The PDK used here is ASAP7 with modified .lib files: the timing, capacitance and power values were changed, while the .lef, .gds and wire RC files are unchanged. All results below are for the modified .lib, and differ from what the original PDK gives.

===== config.mk =====
export PLATFORM = asap7
export DESIGN_NAME = result_writeback_stage
export DESIGN_NICKNAME = d
export VERILOG_FILES = /design/src/rtl/result_writeback_stage.sv
export SDC_FILE = /design/constraint.sdc
export NUM_CORES = 2
export LEC_CHECK = 0
export ABC_AREA = 1
export CAP_MARGIN = 5
export CORE_UTILIZATION = 61
export CORNER = WC
export CTS_CLUSTER_SIZE = 16
export DETAILED_ROUTE_END_ITERATION = 16
export DONT_BUFFER_PORTS = 1
export HOLD_SLACK_MARGIN = 6.0
export PLACE_DENSITY = 0.75
export SLEW_MARGIN = 0
export SYNTH_ARGS = -nofsm -noshare
export SYNTH_HDL_FRONTEND = slang
export SYNTH_SLANG_ARGS = --single-unit
export WC_NLDM_LIB_FILES = /design/modified/asap7sc7p5t_AO_RVT_SS_nldm_211120.lib /design/modified/asap7sc7p5t_INVBUF_RVT_SS_nldm_220122.lib /design/modified/asap7sc7p5t_OA_RVT_SS_nldm_211120.lib /design/modified/asap7sc7p5t_SIMPLE_RVT_SS_nldm_211120.lib /design/modified/asap7sc7p5t_SEQ_RVT_SS_nldm_220123.lib

===== constraint.sdc =====
# times in ps, capacitances in fF
create_clock -name clk_i -period 1240 [get_ports clk_i]
set_clock_uncertainty 20 [all_clocks]
set_input_delay 62 -clock clk_i [delete_from_list [all_inputs] [get_ports clk_i]]
set_output_delay 62 -clock clk_i [all_outputs]
set_load 1 [all_outputs]

===== src/rtl/result_writeback_stage.sv =====
// Writeback stage: per-source result FIFOs drained onto VRF bank write ports by per-bank round-robin arbiters.
// Latency: a word accepted at edge t can be written in cycle t+1. Backpressure: result_gnt_o is !full, and a busy bank stalls its heads.
module result_writeback_stage #(
    parameter int unsigned NrSources  = 4,
    parameter int unsigned NrBanks    = 8,
    parameter int unsigned AddrWidth  = 10,
    parameter int unsigned QueueDepth = 2
) (
    input  logic                                 clk_i,
    input  logic                                 rst_i,
    input  logic [NrSources-1:0]                 result_req_i,
    input  logic [NrSources-1:0][AddrWidth-1:0]  result_addr_i,
    input  logic [NrSources-1:0][63:0]           result_wdata_i,
    input  logic [NrSources-1:0][7:0]            result_be_i,
    output logic [NrSources-1:0]                 result_gnt_o,
    output logic [NrSources-1:0]                 result_final_gnt_o,
    input  logic [NrBanks-1:0]                   vrf_bank_busy_i,
    output logic [NrBanks-1:0]                   vrf_req_o,
    output logic [NrBanks-1:0][AddrWidth-1:0]    vrf_addr_o,
    output logic [NrBanks-1:0][63:0]             vrf_wdata_o,
    output logic [NrBanks-1:0][7:0]              vrf_be_o,
    output logic                                 wb_idle_o
);

    localparam int unsigned BankW = (NrBanks > 1) ? $clog2(NrBanks) : 1;
    localparam int unsigned SrcW  = (NrSources > 1) ? $clog2(NrSources) : 1;
    localparam int unsigned PtrW  = (QueueDepth > 1) ? $clog2(QueueDepth) : 1;
    localparam int unsigned CntW  = $clog2(QueueDepth + 1);

    typedef struct packed {
        logic [AddrWidth-1:0] addr;
        logic [63:0]          wdata;
        logic [7:0]           be;
    } wb_entry_t;

    wb_entry_t            fifo_mem  [NrSources][QueueDepth];
    logic [PtrW-1:0]      rd_ptr    [NrSources];
    logic [PtrW-1:0]      wr_ptr    [NrSources];
    logic [CntW-1:0]      occ       [NrSources];
    wb_entry_t            head      [NrSources];
    logic [BankW-1:0]     head_bank [NrSources];
    logic [NrSources-1:0] fifo_empty;
    logic [NrSources-1:0] fifo_full;
    logic [NrSources-1:0] push;
    logic [NrSources-1:0] pop;

    logic [SrcW-1:0]      rr_ptr    [NrBanks];
    logic [SrcW-1:0]      bank_src  [NrBanks];
    logic [NrBanks-1:0]   bank_gnt;

    function automatic logic [PtrW-1:0] next_ptr(input logic [PtrW-1:0] p);
        if (p == PtrW'(QueueDepth - 1)) begin
            return '0;
        end
        return p + 1'b1;
    endfunction

    always_comb begin
        for (int s = 0; s < NrSources; s++) begin
            fifo_empty[s] = (occ[s] == '0);
            fifo_full[s]  = (occ[s] == CntW'(QueueDepth));
            head[s]       = fifo_mem[s][rd_ptr[s]];
            head_bank[s]  = head[s].addr[BankW-1:0];
        end
    end

    // Accept is purely occupancy based: a same-cycle pop never frees a slot early.
    assign result_gnt_o       = ~fifo_full;
    assign push               = result_req_i & ~fifo_full;
    assign wb_idle_o          = &fifo_empty;
    assign result_final_gnt_o = pop;

    always_comb begin
        logic [SrcW-1:0] cand;
        cand        = '0;
        bank_gnt    = '0;
        pop         = '0;
        vrf_req_o   = '0;
        vrf_addr_o  = '0;
        vrf_wdata_o = '0;
        vrf_be_o    = '0;
        for (int b = 0; b < NrBanks; b++) begin
            bank_src[b] = '0;
        end
        for (int b = 0; b < NrBanks; b++) begin
            for (int k = 0; k < NrSources; k++) begin
                cand = SrcW'((int'(rr_ptr[b]) + k) % int'(NrSources));
                if (!bank_gnt[b] && !vrf_bank_busy_i[b] && !fifo_empty[cand] &&
                    (head_bank[cand] == BankW'(b))) begin
                    bank_gnt[b] = 1'b1;
                    bank_src[b] = cand;
                end
            end
            if (bank_gnt[b]) begin
                pop[bank_src[b]] = 1'b1;
                vrf_req_o[b]     = 1'b1;
                vrf_addr_o[b]    = head[bank_src[b]].addr;
                vrf_wdata_o[b]   = head[bank_src[b]].wdata;
                vrf_be_o[b]      = head[bank_src[b]].be;
            end
        end
    end

    always_ff @(posedge clk_i or posedge rst_i) begin
        if (rst_i) begin
            for (int s = 0; s < NrSources; s++) begin
                rd_ptr[s] <= '0;
                wr_ptr[s] <= '0;
                occ[s]    <= '0;
            end
            for (int b = 0; b < NrBanks; b++) begin
                rr_ptr[b] <= '0;
            end
        end else begin
            for (int s = 0; s < NrSources; s++) begin
                if (push[s]) begin
                    wr_ptr[s] <= next_ptr(wr_ptr[s]);
                end
                if (pop[s]) begin
                    rd_ptr[s] <= next_ptr(rd_ptr[s]);
                end
                case ({push[s], pop[s]})
                    2'b10:   occ[s] <= occ[s] + 1'b1;
                    2'b01:   occ[s] <= occ[s] - 1'b1;
                    default: occ[s] <= occ[s];
                endcase
            end
            // Winner moves to lowest priority; an idle or fully stalled bank keeps its pointer.
            for (int b = 0; b < NrBanks; b++) begin
                if (bank_gnt[b]) begin
                    rr_ptr[b] <= (bank_src[b] == SrcW'(NrSources - 1)) ? '0 : bank_src[b] + 1'b1;
                end
            end
        end
    end

    // Payload storage needs no reset: occupancy gates every read of it.
    always_ff @(posedge clk_i) begin
        for (int s = 0; s < NrSources; s++) begin
            if (push[s]) begin
                fifo_mem[s][wr_ptr[s]] <= {result_addr_i[s], result_wdata_i[s], result_be_i[s]};
            end
        end
    end

endmodule


===== asap7_excerpts/config.mk =====
# Some lines of asap7/config.mk
# A value set with ?= is a default, which the design's own settings replace.
export DONT_USE_CELLS          = *x1p*_ASAP7* *xp*_ASAP7*
export DONT_USE_CELLS          += SDF* ICG*
export PLACE_DENSITY ?= 0.60
export MIN_ROUTING_LAYER       ?= M2
export MIN_CLK_ROUTING_LAYER   ?= M4
export MAX_ROUTING_LAYER       ?= M7

===== asap7_excerpts/tech.lef =====
# Some lines of asap7/lef/asap7_tech_1x_201209.lef
LAYER M1
  TYPE ROUTING ;
  DIRECTION VERTICAL ;
  PITCH 0.036 ;
  WIDTH 0.018 ;
END M1
LAYER M2
  TYPE ROUTING ;
  DIRECTION HORIZONTAL ;
  WIDTH 0.018 ;
  PITCH 0.045 0.036 ;
END M2
LAYER M3
  TYPE ROUTING ;
  DIRECTION VERTICAL ;
  PITCH 0.036 ;
  WIDTH 0.018 ;
END M3
LAYER M4
  TYPE ROUTING ;
  DIRECTION HORIZONTAL ;
  PITCH 0.048 ;
  WIDTH 0.024 ;
END M4
LAYER M5
  TYPE ROUTING ;
  DIRECTION VERTICAL ;
  PITCH 0.048 ;
  WIDTH 0.024 ;
END M5
LAYER M6
  TYPE ROUTING ;
  DIRECTION HORIZONTAL ;
  PITCH 0.064 ;
  WIDTH 0.032 ;
END M6
LAYER M7
  TYPE ROUTING ;
  DIRECTION VERTICAL ;
  PITCH 0.064 ;
  WIDTH 0.032 ;
  TYPE ROUTING ;
  DIRECTION VERTICAL ;
END M7
# Some lines of asap7/lef/asap7sc7p5t_28_R_1x_220121a.lef
SITE asap7sc7p5t
  CLASS CORE ;
  SIZE 0.054 BY 0.270 ;
END asap7sc7p5t

===== asap7_excerpts/setRC.tcl =====
# Some lines of asap7/setRC.tcl
# kohm/um and fF/um, for estimates until the routed wires are extracted.
set_layer_rc -layer M2 -resistance 4.62311E-02 -capacitance 1.84542E-01
set_layer_rc -layer M3 -resistance 3.63251E-02 -capacitance 1.53955E-01
set_layer_rc -layer M4 -resistance 2.03083E-02 -capacitance 1.89434E-01
set_layer_rc -layer M5 -resistance 1.93005E-02 -capacitance 1.71593E-01
set_layer_rc -layer M6 -resistance 1.18619E-02 -capacitance 1.76146E-01
set_layer_rc -layer M7 -resistance 1.25311E-02 -capacitance 1.47030E-01
set_wire_rc -signal -resistance 3.23151E-02 -capacitance 1.73323E-01
set_wire_rc -clock -resistance 5.13971E-02 -capacitance 1.44549E-01

===== asap7_excerpts/modified/cells.lib =====
/* modified .lib: these are not the original PDK's values */
/* An excerpt, not the whole library; the values are the modified ones that the flow read. It holds,
   for a selection of cell families, the type with the most total area after synthesis. It also
   covers part of the worst setup path after synthesis. Delay tables are given for some arcs of that
   path, cut to the rows and columns near its slews and loads. Of an arc's conditions, only those
   that set its delay on the path are kept. Further tables are examples, with their first few index
   points only. All files have the units and conditions of the first. Other cells, attributes and
   tables are omitted. */
/* /design/modified/asap7sc7p5t_AO_RVT_SS_nldm_211120.lib (modified) */
library (asap7sc7p5t_AO_RVT_SS_nldm_211120) {
  delay_model : table_lookup;
  capacitive_load_unit (1,ff);
  leakage_power_unit : "1pW";
  time_unit : "1ps";
  voltage_unit : "1V";
  input_threshold_pct_fall : 50;
  input_threshold_pct_rise : 50;
  nom_voltage : 0.63;
  output_threshold_pct_fall : 50;
  output_threshold_pct_rise : 50;
  slew_lower_threshold_pct_fall : 10;
  slew_lower_threshold_pct_rise : 10;
  slew_upper_threshold_pct_fall : 90;
  slew_upper_threshold_pct_rise : 90;
  lu_table_template (delay_template_7x7_x1) {
    variable_1 : input_net_transition;
    variable_2 : total_output_net_capacitance;
  }
  power_lut_template (power_template_7x7_x1) {
    variable_1 : input_transition_time;
    variable_2 : total_output_net_capacitance;
  }
  cell (AO21x1_ASAP7_75t_R) {
    area : 0.08748;
    leakage_power () {
      value : 1467.92;
    }
    pin (Y) {
      direction : output;
      function : "(A1 * A2) + (B)";
      internal_power () {
        related_pin : "B";
        when : "(!A1 * !A2)";
        rise_power (power_template_7x7_x1) {
          index_1 ("5, 10");
          index_2 ("0.72, 1.44, 2.88");
          values ( \
            "0.0668796, 0.0690736, 0.0707503", \
            "0.0649423, 0.0672212, 0.0690563" \
          );
        }
      }
    }
    pin (A1) {
      direction : input;
      capacitance : 0.349864;
    }
    pin (A2) {
      direction : input;
      capacitance : 0.359211;
    }
    pin (B) {
      direction : input;
      capacitance : 0.359816;
    }
  }
  cell (AO22x1_ASAP7_75t_R) {
    area : 0.13122;
    pin (Y) {
      direction : output;
      function : "(A1 * A2) + (B1 * B2)";
      timing () {
        related_pin : "B1";
        timing_sense : positive_unate;
        timing_type : combinational;
        when : "(!A1 * A2 * B2)";
        cell_fall (delay_template_7x7_x1) {
          index_1 ("10, 20, 40, 80");
          index_2 ("0.72, 1.44");
          values ( \
            "65.63, 74.2206", \
            "70.4794, 79.1035", \
            "81.3516, 90.0201", \
            "99.5787, 108.463" \
          );
        }
      }
    }
    pin (A1) {
      direction : input;
      capacitance : 0.236242;
    }
    pin (A2) {
      direction : input;
      capacitance : 0.258862;
    }
    pin (B1) {
      direction : input;
      capacitance : 0.251471;
    }
    pin (B2) {
      direction : input;
      capacitance : 0.268859;
    }
  }
}
/* /design/modified/asap7sc7p5t_INVBUF_RVT_SS_nldm_220122.lib (modified) */
library (asap7sc7p5t_INVBUF_RVT_SS_nldm_211120) {
  lu_table_template (delay_template_7x7_x1) {
    variable_1 : input_net_transition;
    variable_2 : total_output_net_capacitance;
  }
  cell (BUFx2_ASAP7_75t_R) {
    area : 0.0729;
    leakage_power () {
      value : 1452.14;
    }
    pin (Y) {
      direction : output;
      function : "A";
    }
    pin (A) {
      direction : input;
      capacitance : 0.47611;
    }
  }
  cell (BUFx4f_ASAP7_75t_R) {
    area : 0.11664;
    pin (Y) {
      direction : output;
      function : "A";
      timing () {
        related_pin : "A";
        timing_sense : positive_unate;
        timing_type : combinational;
        cell_fall (delay_template_7x7_x1) {
          index_1 ("10, 20, 40");
          index_2 ("2.88, 5.76");
          values ( \
            "43.9703, 51.1689", \
            "49.7092, 56.8969", \
            "60.6696, 67.9323" \
          );
        }
      }
    }
    pin (A) {
      direction : input;
      capacitance : 0.891695;
    }
  }
  cell (INVx1_ASAP7_75t_R) {
    area : 0.04374;
    leakage_power () {
      value : 1096.09;
    }
    pin (Y) {
      direction : output;
      function : "!A";
    }
    pin (A) {
      direction : input;
      capacitance : 0.4688;
    }
  }
  cell (INVx3_ASAP7_75t_R) {
    area : 0.0729;
    pin (Y) {
      direction : output;
      function : "!A";
      timing () {
        related_pin : "A";
        timing_sense : negative_unate;
        timing_type : combinational;
        cell_fall (delay_template_7x7_x1) {
          index_1 ("40, 80, 160");
          index_2 ("2.88, 5.76");
          values ( \
            "27.1293, 36.453", \
            "36.5448, 50.059", \
            "49.5265, 68.4554" \
          );
        }
      }
    }
    pin (A) {
      direction : input;
      capacitance : 1.33016;
    }
  }
}
/* /design/modified/asap7sc7p5t_OA_RVT_SS_nldm_211120.lib (modified) */
library (asap7sc7p5t_OA_RVT_SS_nldm_211120) {
  lu_table_template (delay_template_7x7_x1) {
    variable_1 : input_net_transition;
    variable_2 : total_output_net_capacitance;
  }
  power_lut_template (power_template_7x7_x1) {
    variable_1 : input_transition_time;
    variable_2 : total_output_net_capacitance;
  }
  cell (OA21x2_ASAP7_75t_R) {
    area : 0.10206;
    leakage_power () {
      value : 2595.51;
    }
    pin (Y) {
      direction : output;
      function : "(A1 * B) + (A2 * B)";
      internal_power () {
        related_pin : "B";
        when : "(!A1 * A2)";
        rise_power (power_template_7x7_x1) {
          index_1 ("5, 10");
          index_2 ("1.44, 2.88");
          values ( \
            "0.125265, 0.130768", \
            "0.123512, 0.128821" \
          );
        }
      }
    }
    pin (A1) {
      direction : input;
      capacitance : 0.384754;
    }
    pin (A2) {
      direction : input;
      capacitance : 0.407193;
    }
    pin (B) {
      direction : input;
      capacitance : 0.398706;
    }
  }
  cell (OAI21x1_ASAP7_75t_R) {
    area : 0.11664;
    pin (Y) {
      direction : output;
      function : "(!A1 * !A2) + (!B)";
      timing () {
        related_pin : "A2";
        timing_sense : negative_unate;
        timing_type : combinational;
        cell_fall (delay_template_7x7_x1) {
          index_1 ("40, 80");
          index_2 ("2.88, 5.76");
          values ( \
            "40.2129, 57.4475", \
            "51.5099, 71.141" \
          );
        }
      }
    }
    pin (A1) {
      direction : input;
      capacitance : 0.77118;
    }
    pin (A2) {
      direction : input;
      capacitance : 0.655775;
    }
    pin (B) {
      direction : input;
      capacitance : 0.87567;
    }
  }
}
/* /design/modified/asap7sc7p5t_SIMPLE_RVT_SS_nldm_211120.lib (modified) */
library (asap7sc7p5t_SIMPLE_RVT_SS_nldm_211120) {
  lu_table_template (delay_template_7x7_x1) {
    variable_1 : input_net_transition;
    variable_2 : total_output_net_capacitance;
  }
  cell (AND3x1_ASAP7_75t_R) {
    area : 0.08748;
    leakage_power () {
      value : 1613.35;
    }
    pin (Y) {
      direction : output;
      function : "(A * B * C)";
      timing () {
        related_pin : "A";
        timing_sense : positive_unate;
        timing_type : combinational;
        cell_rise (delay_template_7x7_x1) {
          index_1 ("5, 10");
          index_2 ("0.72, 1.44, 2.88");
          values ( \
            "44.3373, 52.4029, 66.3955", \
            "46.0109, 54.029, 68.0616" \
          );
        }
      }
    }
    pin (A) {
      direction : input;
      capacitance : 0.532208;
    }
    pin (B) {
      direction : input;
      capacitance : 0.495799;
    }
    pin (C) {
      direction : input;
      capacitance : 0.495033;
    }
  }
  cell (NAND2x1_ASAP7_75t_R) {
    area : 0.08748;
    leakage_power () {
      value : 928.109;
    }
    pin (Y) {
      direction : output;
      function : "(!A) + (!B)";
      timing () {
        related_pin : "B";
        timing_sense : negative_unate;
        timing_type : combinational;
        cell_rise (delay_template_7x7_x1) {
          index_1 ("20, 40, 80, 160");
          index_2 ("1.44, 2.88");
          values ( \
            "22.5429, 32.1856", \
            "29.6816, 39.6147", \
            "39.7053, 53.1518", \
            "53.6065, 72.2486" \
          );
        }
      }
    }
    pin (A) {
      direction : input;
      capacitance : 0.786164;
    }
    pin (B) {
      direction : input;
      capacitance : 0.785777;
    }
  }
  cell (NOR2x1_ASAP7_75t_R) {
    area : 0.08748;
    leakage_power () {
      value : 1271.38;
    }
    pin (Y) {
      direction : output;
      function : "(!A * !B)";
    }
    pin (A) {
      direction : input;
      capacitance : 0.658143;
    }
    pin (B) {
      direction : input;
      capacitance : 0.668958;
    }
  }
  cell (NOR2x2_ASAP7_75t_R) {
    area : 0.1458;
    pin (Y) {
      direction : output;
      function : "(!A * !B)";
      timing () {
        related_pin : "B";
        timing_sense : negative_unate;
        timing_type : combinational;
        cell_rise (delay_template_7x7_x1) {
          index_1 ("20, 40, 80");
          index_2 ("1.44, 2.88, 5.76");
          values ( \
            "19.5134, 25.132, 36.0576", \
            "24.269, 31.6799, 43.4595", \
            "30.0238, 39.994, 55.8171" \
          );
        }
      }
    }
    pin (A) {
      direction : input;
      capacitance : 1.26709;
    }
    pin (B) {
      direction : input;
      capacitance : 1.34905;
    }
  }
  cell (OR2x2_ASAP7_75t_R) {
    area : 0.08748;
    leakage_power () {
      value : 2362.32;
    }
    pin (Y) {
      direction : output;
      function : "(A) + (B)";
      timing () {
        related_pin : "A";
        timing_sense : positive_unate;
        timing_type : combinational;
        cell_rise (delay_template_7x7_x1) {
          index_1 ("5, 10");
          index_2 ("1.44, 2.88, 5.76");
          values ( \
            "35.2513, 42.4217, 55.3996", \
            "37.7959, 44.9596, 57.9783" \
          );
        }
      }
    }
    pin (A) {
      direction : input;
      capacitance : 0.439922;
    }
    pin (B) {
      direction : input;
      capacitance : 0.452744;
    }
  }
  cell (TIEHIx1_ASAP7_75t_R) {
    area : 0.04374;
    leakage_power () {
      value : 1.07209;
    }
    pin (H) {
      direction : output;
      function : "1";
    }
  }
  cell (XOR2x2_ASAP7_75t_R) {
    area : 0.16038;
    leakage_power () {
      value : 2633.22;
    }
    pin (Y) {
      direction : output;
      function : "(A * !B) + (!A * B)";
      timing () {
        related_pin : "A";
        timing_sense : positive_unate;
        timing_type : combinational;
        when : "!B";
        cell_rise (delay_template_7x7_x1) {
          index_1 ("5, 10");
          index_2 ("1.44, 2.88, 5.76");
          values ( \
            "38.8759, 46.0615, 58.4423", \
            "40.5901, 47.7604, 60.1324" \
          );
        }
      }
    }
    pin (A) {
      direction : input;
      capacitance : 0.618496;
    }
    pin (B) {
      direction : input;
      capacitance : 0.657844;
    }
  }
}
/* /design/modified/asap7sc7p5t_SEQ_RVT_SS_nldm_220123.lib (modified) */
library (asap7sc7p5t_SEQ_RVT_SS_nldm_220123) {
  lu_table_template (delay_template_7x7) {
    variable_1 : input_net_transition;
    variable_2 : total_output_net_capacitance;
  }
  power_lut_template (passive_power_template_7x1) {
    variable_1 : input_transition_time;
  }
  cell (DFFASRHQNx1_ASAP7_75t_R) {
    area : 0.37908;
    pin (QN) {
      direction : output;
      function : "IQN";
      timing () {
        related_pin : "CLK";
        timing_sense : non_unate;
        timing_type : rising_edge;
        cell_fall (delay_template_7x7) {
          index_1 ("5, 10, 20");
          index_2 ("1.44, 2.88, 5.76");
          values ( \
            "102.256, 118.439, 141.866", \
            "104.369, 120.555, 143.966", \
            "108.562, 124.754, 148.175" \
          );
        }
      }
    }
    pin (CLK) {
      direction : input;
      capacitance : 0.412283;
    }
    pin (D) {
      direction : input;
      capacitance : 0.50142;
    }
    pin (RESETN) {
      direction : input;
      capacitance : 0.668824;
    }
    pin (SETN) {
      direction : input;
      capacitance : 0.975089;
    }
    ff (IQN,IQNN) {
      clear : "!SETN";
      clocked_on : "CLK";
      next_state : "!D";
      preset : "!RESETN";
    }
  }
  cell (DFFHQNx1_ASAP7_75t_R) {
    area : 0.2916;
    leakage_power () {
      value : 4690.88;
    }
    pin (QN) {
      direction : output;
      function : "IQN";
    }
    pin (CLK) {
      direction : input;
      capacitance : 0.424306;
      internal_power () {
        when : "(!D * !QN)";
        fall_power (passive_power_template_7x1) {
          index_1 ("5, 10, 20");
          values ( \
            "0.374581, 0.372835, 0.369435" \
          );
        }
      }
    }
    pin (D) {
      direction : input;
      capacitance : 0.49849;
    }
    ff (IQN,IQNN) {
      clocked_on : "CLK";
      next_state : "!D";
    }
  }
}

# results with the modified .lib
* Cells and area after synthesis, for the excerpt's cell types
Instances and area:
- DFFHQNx1 | count 656, total area 191.290 um^2
- AO21x1 | count 1404, total area 122.822 um^2
- OA21x2 | count 1114, total area 113.695 um^2
- NAND2x1 | count 1285, total area 112.412 um^2
- BUFx2 | count 1421, total area 103.591 um^2
- NOR2x1 | count 325, total area 28.431 um^2
- INVx1 | count 607, total area 26.550 um^2
- OAI21x1 | count 174, total area 20.295 um^2
- AND3x1 | count 188, total area 16.446 um^2
- DFFASRHQNx1 | count 32, total area 12.131 um^2
- AO22x1 | count 89, total area 11.679 um^2
- OR2x2 | count 97, total area 8.486 um^2
- XOR2x2 | count 18, total area 2.887 um^2
- NOR2x2 | count 10, total area 1.458 um^2
- BUFx4f | count 12, total area 1.400 um^2
- INVx3 | count 9, total area 0.656 um^2
- TIEHIx1 | count 1, total area 0.044 um^2
- other types (17) | count 1195, total area 148.803 um^2
- total | count 8637, total area 923.074 um^2

* Cell delays on the worst setup path before layout
Ideal clock, no wire load.
Start of the path: path kind register to output, clock arrival at the launching flip-flop 0.0 ps
Arcs:
- DFFASRHQNx1 | arc CLK->QN, edge in and out rise->fall, slew at the input 0.0 ps, fanout 4, output load 3.47 fF, cell delay 121.1 ps
- BUFx6f | arc A->Y, edge in and out fall->fall, slew at the input 74.8 ps, fanout 10, output load 6.69 fF, cell delay 77.5 ps
- OAI21x1 | arc A1->Y, edge in and out fall->rise, slew at the input 33.3 ps, fanout 7, output load 5.12 fF, cell delay 70.1 ps
- NAND2x1 | arc B->Y, edge in and out rise->fall, slew at the input 114.0 ps, fanout 1, output load 0.67 fF, cell delay 24.7 ps
- NOR2x1 | arc B->Y, edge in and out fall->rise, slew at the input 31.2 ps, fanout 2, output load 1.55 fF, cell delay 29.4 ps
- OAI21x1 | arc A1->Y, edge in and out rise->fall, slew at the input 38.7 ps, fanout 2, output load 1.57 fF, cell delay 30.4 ps
- NAND2x1 | arc B->Y, edge in and out fall->rise, slew at the input 47.3 ps, fanout 3, output load 1.93 fF, cell delay 35.1 ps
- OAI21x1 | arc A2->Y, edge in and out rise->fall, slew at the input 41.8 ps, fanout 4, output load 3.30 fF, cell delay 43.3 ps
- NAND3x1 | arc A->Y, edge in and out fall->rise, slew at the input 66.7 ps, fanout 2, output load 1.45 fF, cell delay 38.9 ps
- NOR2x1 | arc B->Y, edge in and out rise->fall, slew at the input 43.2 ps, fanout 1, output load 1.35 fF, cell delay 30.3 ps
- NOR2x2 | arc B->Y, edge in and out fall->rise, slew at the input 32.7 ps, fanout 4, output load 3.81 fF, cell delay 33.0 ps
- INVx3 | arc A->Y, edge in and out rise->fall, slew at the input 44.7 ps, fanout 8, output load 4.12 fF, cell delay 32.4 ps
- NAND2x1 | arc B->Y, edge in and out fall->rise, slew at the input 33.7 ps, fanout 3, output load 2.22 fF, cell delay 32.7 ps
- INVx2 | arc A->Y, edge in and out rise->fall, slew at the input 44.4 ps, fanout 7, output load 3.75 fF, cell delay 36.8 ps
- BUFx4f | arc A->Y, edge in and out fall->fall, slew at the input 39.3 ps, fanout 10, output load 3.12 fF, cell delay 60.9 ps
- BUFx4f | arc A->Y, edge in and out fall->fall, slew at the input 25.0 ps, fanout 10, output load 2.48 fF, cell delay 51.5 ps
- AO22x1 | arc B1->Y, edge in and out fall->fall, slew at the input 21.9 ps, fanout 1, output load 0.38 fF, cell delay 67.5 ps
- OA21x2 | arc A1->Y, edge in and out fall->fall, slew at the input 26.8 ps, fanout 1, output load 0.55 fF, cell delay 51.6 ps
- BUFx3 | arc A->Y, edge in and out fall->fall, slew at the input 18.9 ps, fanout 1, output load 1.00 fF, cell delay 45.3 ps
End of the path: data arrival time 912.4 ps, required time 1158.0 ps, setup slack 245.6 ps

# results with the modified .lib
==> summary.txt <==
Detailed routing
  – DRC Markers: 0
  – Drt via density: 9.414
  – WL final: 43.67 mm
  – Initial DRC count: 2,477
  – DR WL/cell: 4.275 um
  – Via count: 96,169
  – Antenna viol nets, final: 0
  – Drt first pass iters: 5

Timing
  – RSZ-0062 raised after global routing: yes
  – Crit path time final: 1432 ps
  – WHS: 7.212 ps
  – Worst setup margin: -191.8 ps
  – Fmax achieved: 698.4 MHz
  – Measured slew at the worst slew-check pin: 326.3 ps
  – Final Hold Viols: 0
  – Slew HR: -0.01959
  – Final setup fails: 636
  – Final worst path period share: 1.155
  – Slew Limit Fails: 9

Worst setup path
  – Critical Path Fanout Max: 29
  – Slowest cell on crit path: DFFASRHQNx1
  – Reg-to-Reg Start: rd_ptr[2]$_DFFE_PP0P_
  – Worst Setup End Kind: primary output
  – Crit path DAT: 1350 ps
  – Max incr delay on CP: 155 ps
  – R2R setup slack: 50 ps
  – Setup crit start kind: register
  – Critical path's most frequent cell: OAI21x1
  – Worst r2r dst: occ[7]$_DFFE_PP0P_
  – Critical path required time: 1158 ps
  – CP cell instances: BUFx3 -> OAI21x1 -> BUFx3 -> NAND2x1 -> OAI21x1 -> NAND3x1 -> NAND2x2 -> NAND2x2 -> OAI21x1 -> NOR3x1 -> OAI21x1 -> BUFx6f -> INVx11 -> NAND2x2 -> BUFx12f -> OAI21x1 -> OA21x2
  – Worst r2r path cells: 23
  – Crit Path Class: reg -> out

Clock network
  – H-tree Lvls: 2
  – Skew-Pair Late Insertion Delay: 273 ps
  – CTS Buf Count: 50
  – CTS Sinks: 688
  – Clock transition at path regs: 37 ps
  – Clk root buf: BUFx8
  – Clk buf depth: 3
  – CTS tree: built

GRT
  – First-pass GRT wire length: 55.10 mm
  – Total gr overflow: 0
  – Total track usage: 0.2847
  – Vias in the first global route: 75,844
  – Pin count of the biggest net entering global routing: 86

Synthesis
  – Compound-Gate Fraction of Synth Area: 0.4016
  – Gate Count Post-Synth: 8,637
  – Post-synth cell types: 34
  – YS warnings: 1
  – Avg Synthesized Cell Area: 0.1069 um^2
  – Mapped Area: 923.1 um^2
  – Main flop type after synthesis: DFFHQNx1
  – Most common cell in the synthesized netlist: BUFx2
  – Synth top area share: 0.2072
  – Fraction of registers with async set/reset: 0.04651
  – Top cells by area, synth: DFFHQNx1 (21%), AO21x1 (13%), OA21x2 (12%), NAND2x1 (12%), BUFx2 (11%)
  – Register bit count reported by yosys: 688
  – Post-synthesis xor/xnor area fraction: 0.003822
  – Post-synthesis simple-gate area fraction: 0.2158
  – Sequential fraction of the synthesis area: 0.2204
  – Post-synthesis adder-cell area fraction: 0
  – Yosys top cell by area: DFFHQNx1
  – Largest family of logic cells by synthesized area: compound AO/OA/AOI/OAI gates
  – Commonest cells post-synth: BUFx2 (1,421), AO21x1 (1,404), NAND2x1 (1,285), OA21x2 (1,114), DFFHQNx1 (656)

Die
  – IO Pins: 1,015
  – Core area: 1499 um^2
  – Die footprint: 1673 um^2
  – Die Wd: 40.90 um
  – Initial Util: 0.6158
  – Die H: 40.90 um
  – Num rows: 143

Hold path
  – Hold endpoint: fifo_mem[2][154]$_DFFE_PP_
  – HP Class: in -> reg
  – Hold Path Cell Cnt: 7
  – Hold Startpoint: result_addr_i[20]

Placement
  – DP HPWL: 28.91 mm
  – RePlAce Congestion: 0.6967
  – Placed insts: 7,714
  – Post-Place Worst Slack: 27.31 ps
  – PortBufs: 0

Finish
  – Nets: 10,185
  – Final Non-Filler Cells: 10,215
  – Share of cells above drive strength 1: 0.4213
  – P&R area growth vs syn: 15.65%
  – Final core occ: 0.7121
  – Ant diodes: 0

Status
  – Status: finished with violations
  – Failing checks: max-slew violations, negative setup slack

Flow run
  – Max cap viols: 0
## layer usage
metal,track usage,wire (um)
M6,0.005436,459
M7,0,85
M3,0.5034,17800
M2,0.5218,9975
M4,0.2362,10850
M5,0.1574,4496
## final cells by class
class	instances	area, um^2
flip-flops and latches	688	203.4
repair inverters	21	2.187
well taps	358	10.44
inverters	641	31.83
clock buffers	53	15.86
repair buffers	2646	224.2
clock inverters	13	1.837
fillers	7414	431.6
multi-input cells	5751	575.8
tie cells	44	1.925
## what timing repair did
item,4_1_cts,5_1_grt
resized for setup,315,77
setup endpoints to repair,636,638
gates cloned,42,20
setup buffers,112,40
pin swaps,127,104
hold endpoints to repair,718,555
hold buffers,1589,635
## registers in the layout, indices dropped and copies added (netlist names)
name / cells
rd_ptr: 4
rr_ptr: 16
fifo_mem: 656
wr_ptr: 4
occ: 8
## cell usage in the layout, fill, tap and decap left out, drive strengths merged, types with 12 or more instances in the layout
cell type,instances
NAND2,1314
NOR3,17
AND2,57
NAND3,123
DFFHQN,656
AND3,188
OAI21,174
AO22,89
DFFASRHQN,32
INV,670
NOR2,335
AOI21,568
TIEHI,32
OA21,1114
AOI22,243
XOR2,18
TIELO,12
BUF,2699
AO21,1404
OR2,97
## worst max-delay path, delay by kind of cell (launching register included)
family | cells | cell delay [ps]
flip-flops | 1 | 155
AND/OR/NAND/NOR | 6 | 206
AO/OA/AOI/OAI | 6 | 291
buffers and inverters | 5 | 366
## worst max path at each step
stage / startpoint / slack [ps] / end / cells after the start
after floorplan: rd_ptr[2]$_DFFE_PP0P_ / 246 / vrf_wdata_o[299] / 18
after detailed placement: rd_ptr[1]$_DFFE_PP0P_ / 27 / vrf_wdata_o[412] / 18
after global routing: rd_ptr[2]$_DFFE_PP0P_ / -212 / vrf_wdata_o[39] / 17
final: rd_ptr[2]$_DFFE_PP0P_ / -192 / vrf_wdata_o[39] / 17
after CTS: rd_ptr[2]$_DFFE_PP0P_ / -128 / vrf_wdata_o[89] / 18
after global placement: rd_ptr[1]$_DFFE_PP0P_ / 45 / vrf_wdata_o[412] / 18
## metrics by stage
stage	setup TNS, ps	area, um^2
floorplan	0	924.9
global placement	0	847.0
detailed placement	0	847.0
CTS	-56600	1011
global route	-104979	1068
finish	-88662	1068
## cell families after synthesis
logic type / count (synthesis)
simple gates: 2134
flops: 688
compound gates: 3595
buf+inv: 2196
xor+xnor: 22
other cells: 2
Power is left out: the tool's default activity adds up to more than one toggle a clock period on the data nets, which glitch-free logic cannot reach.
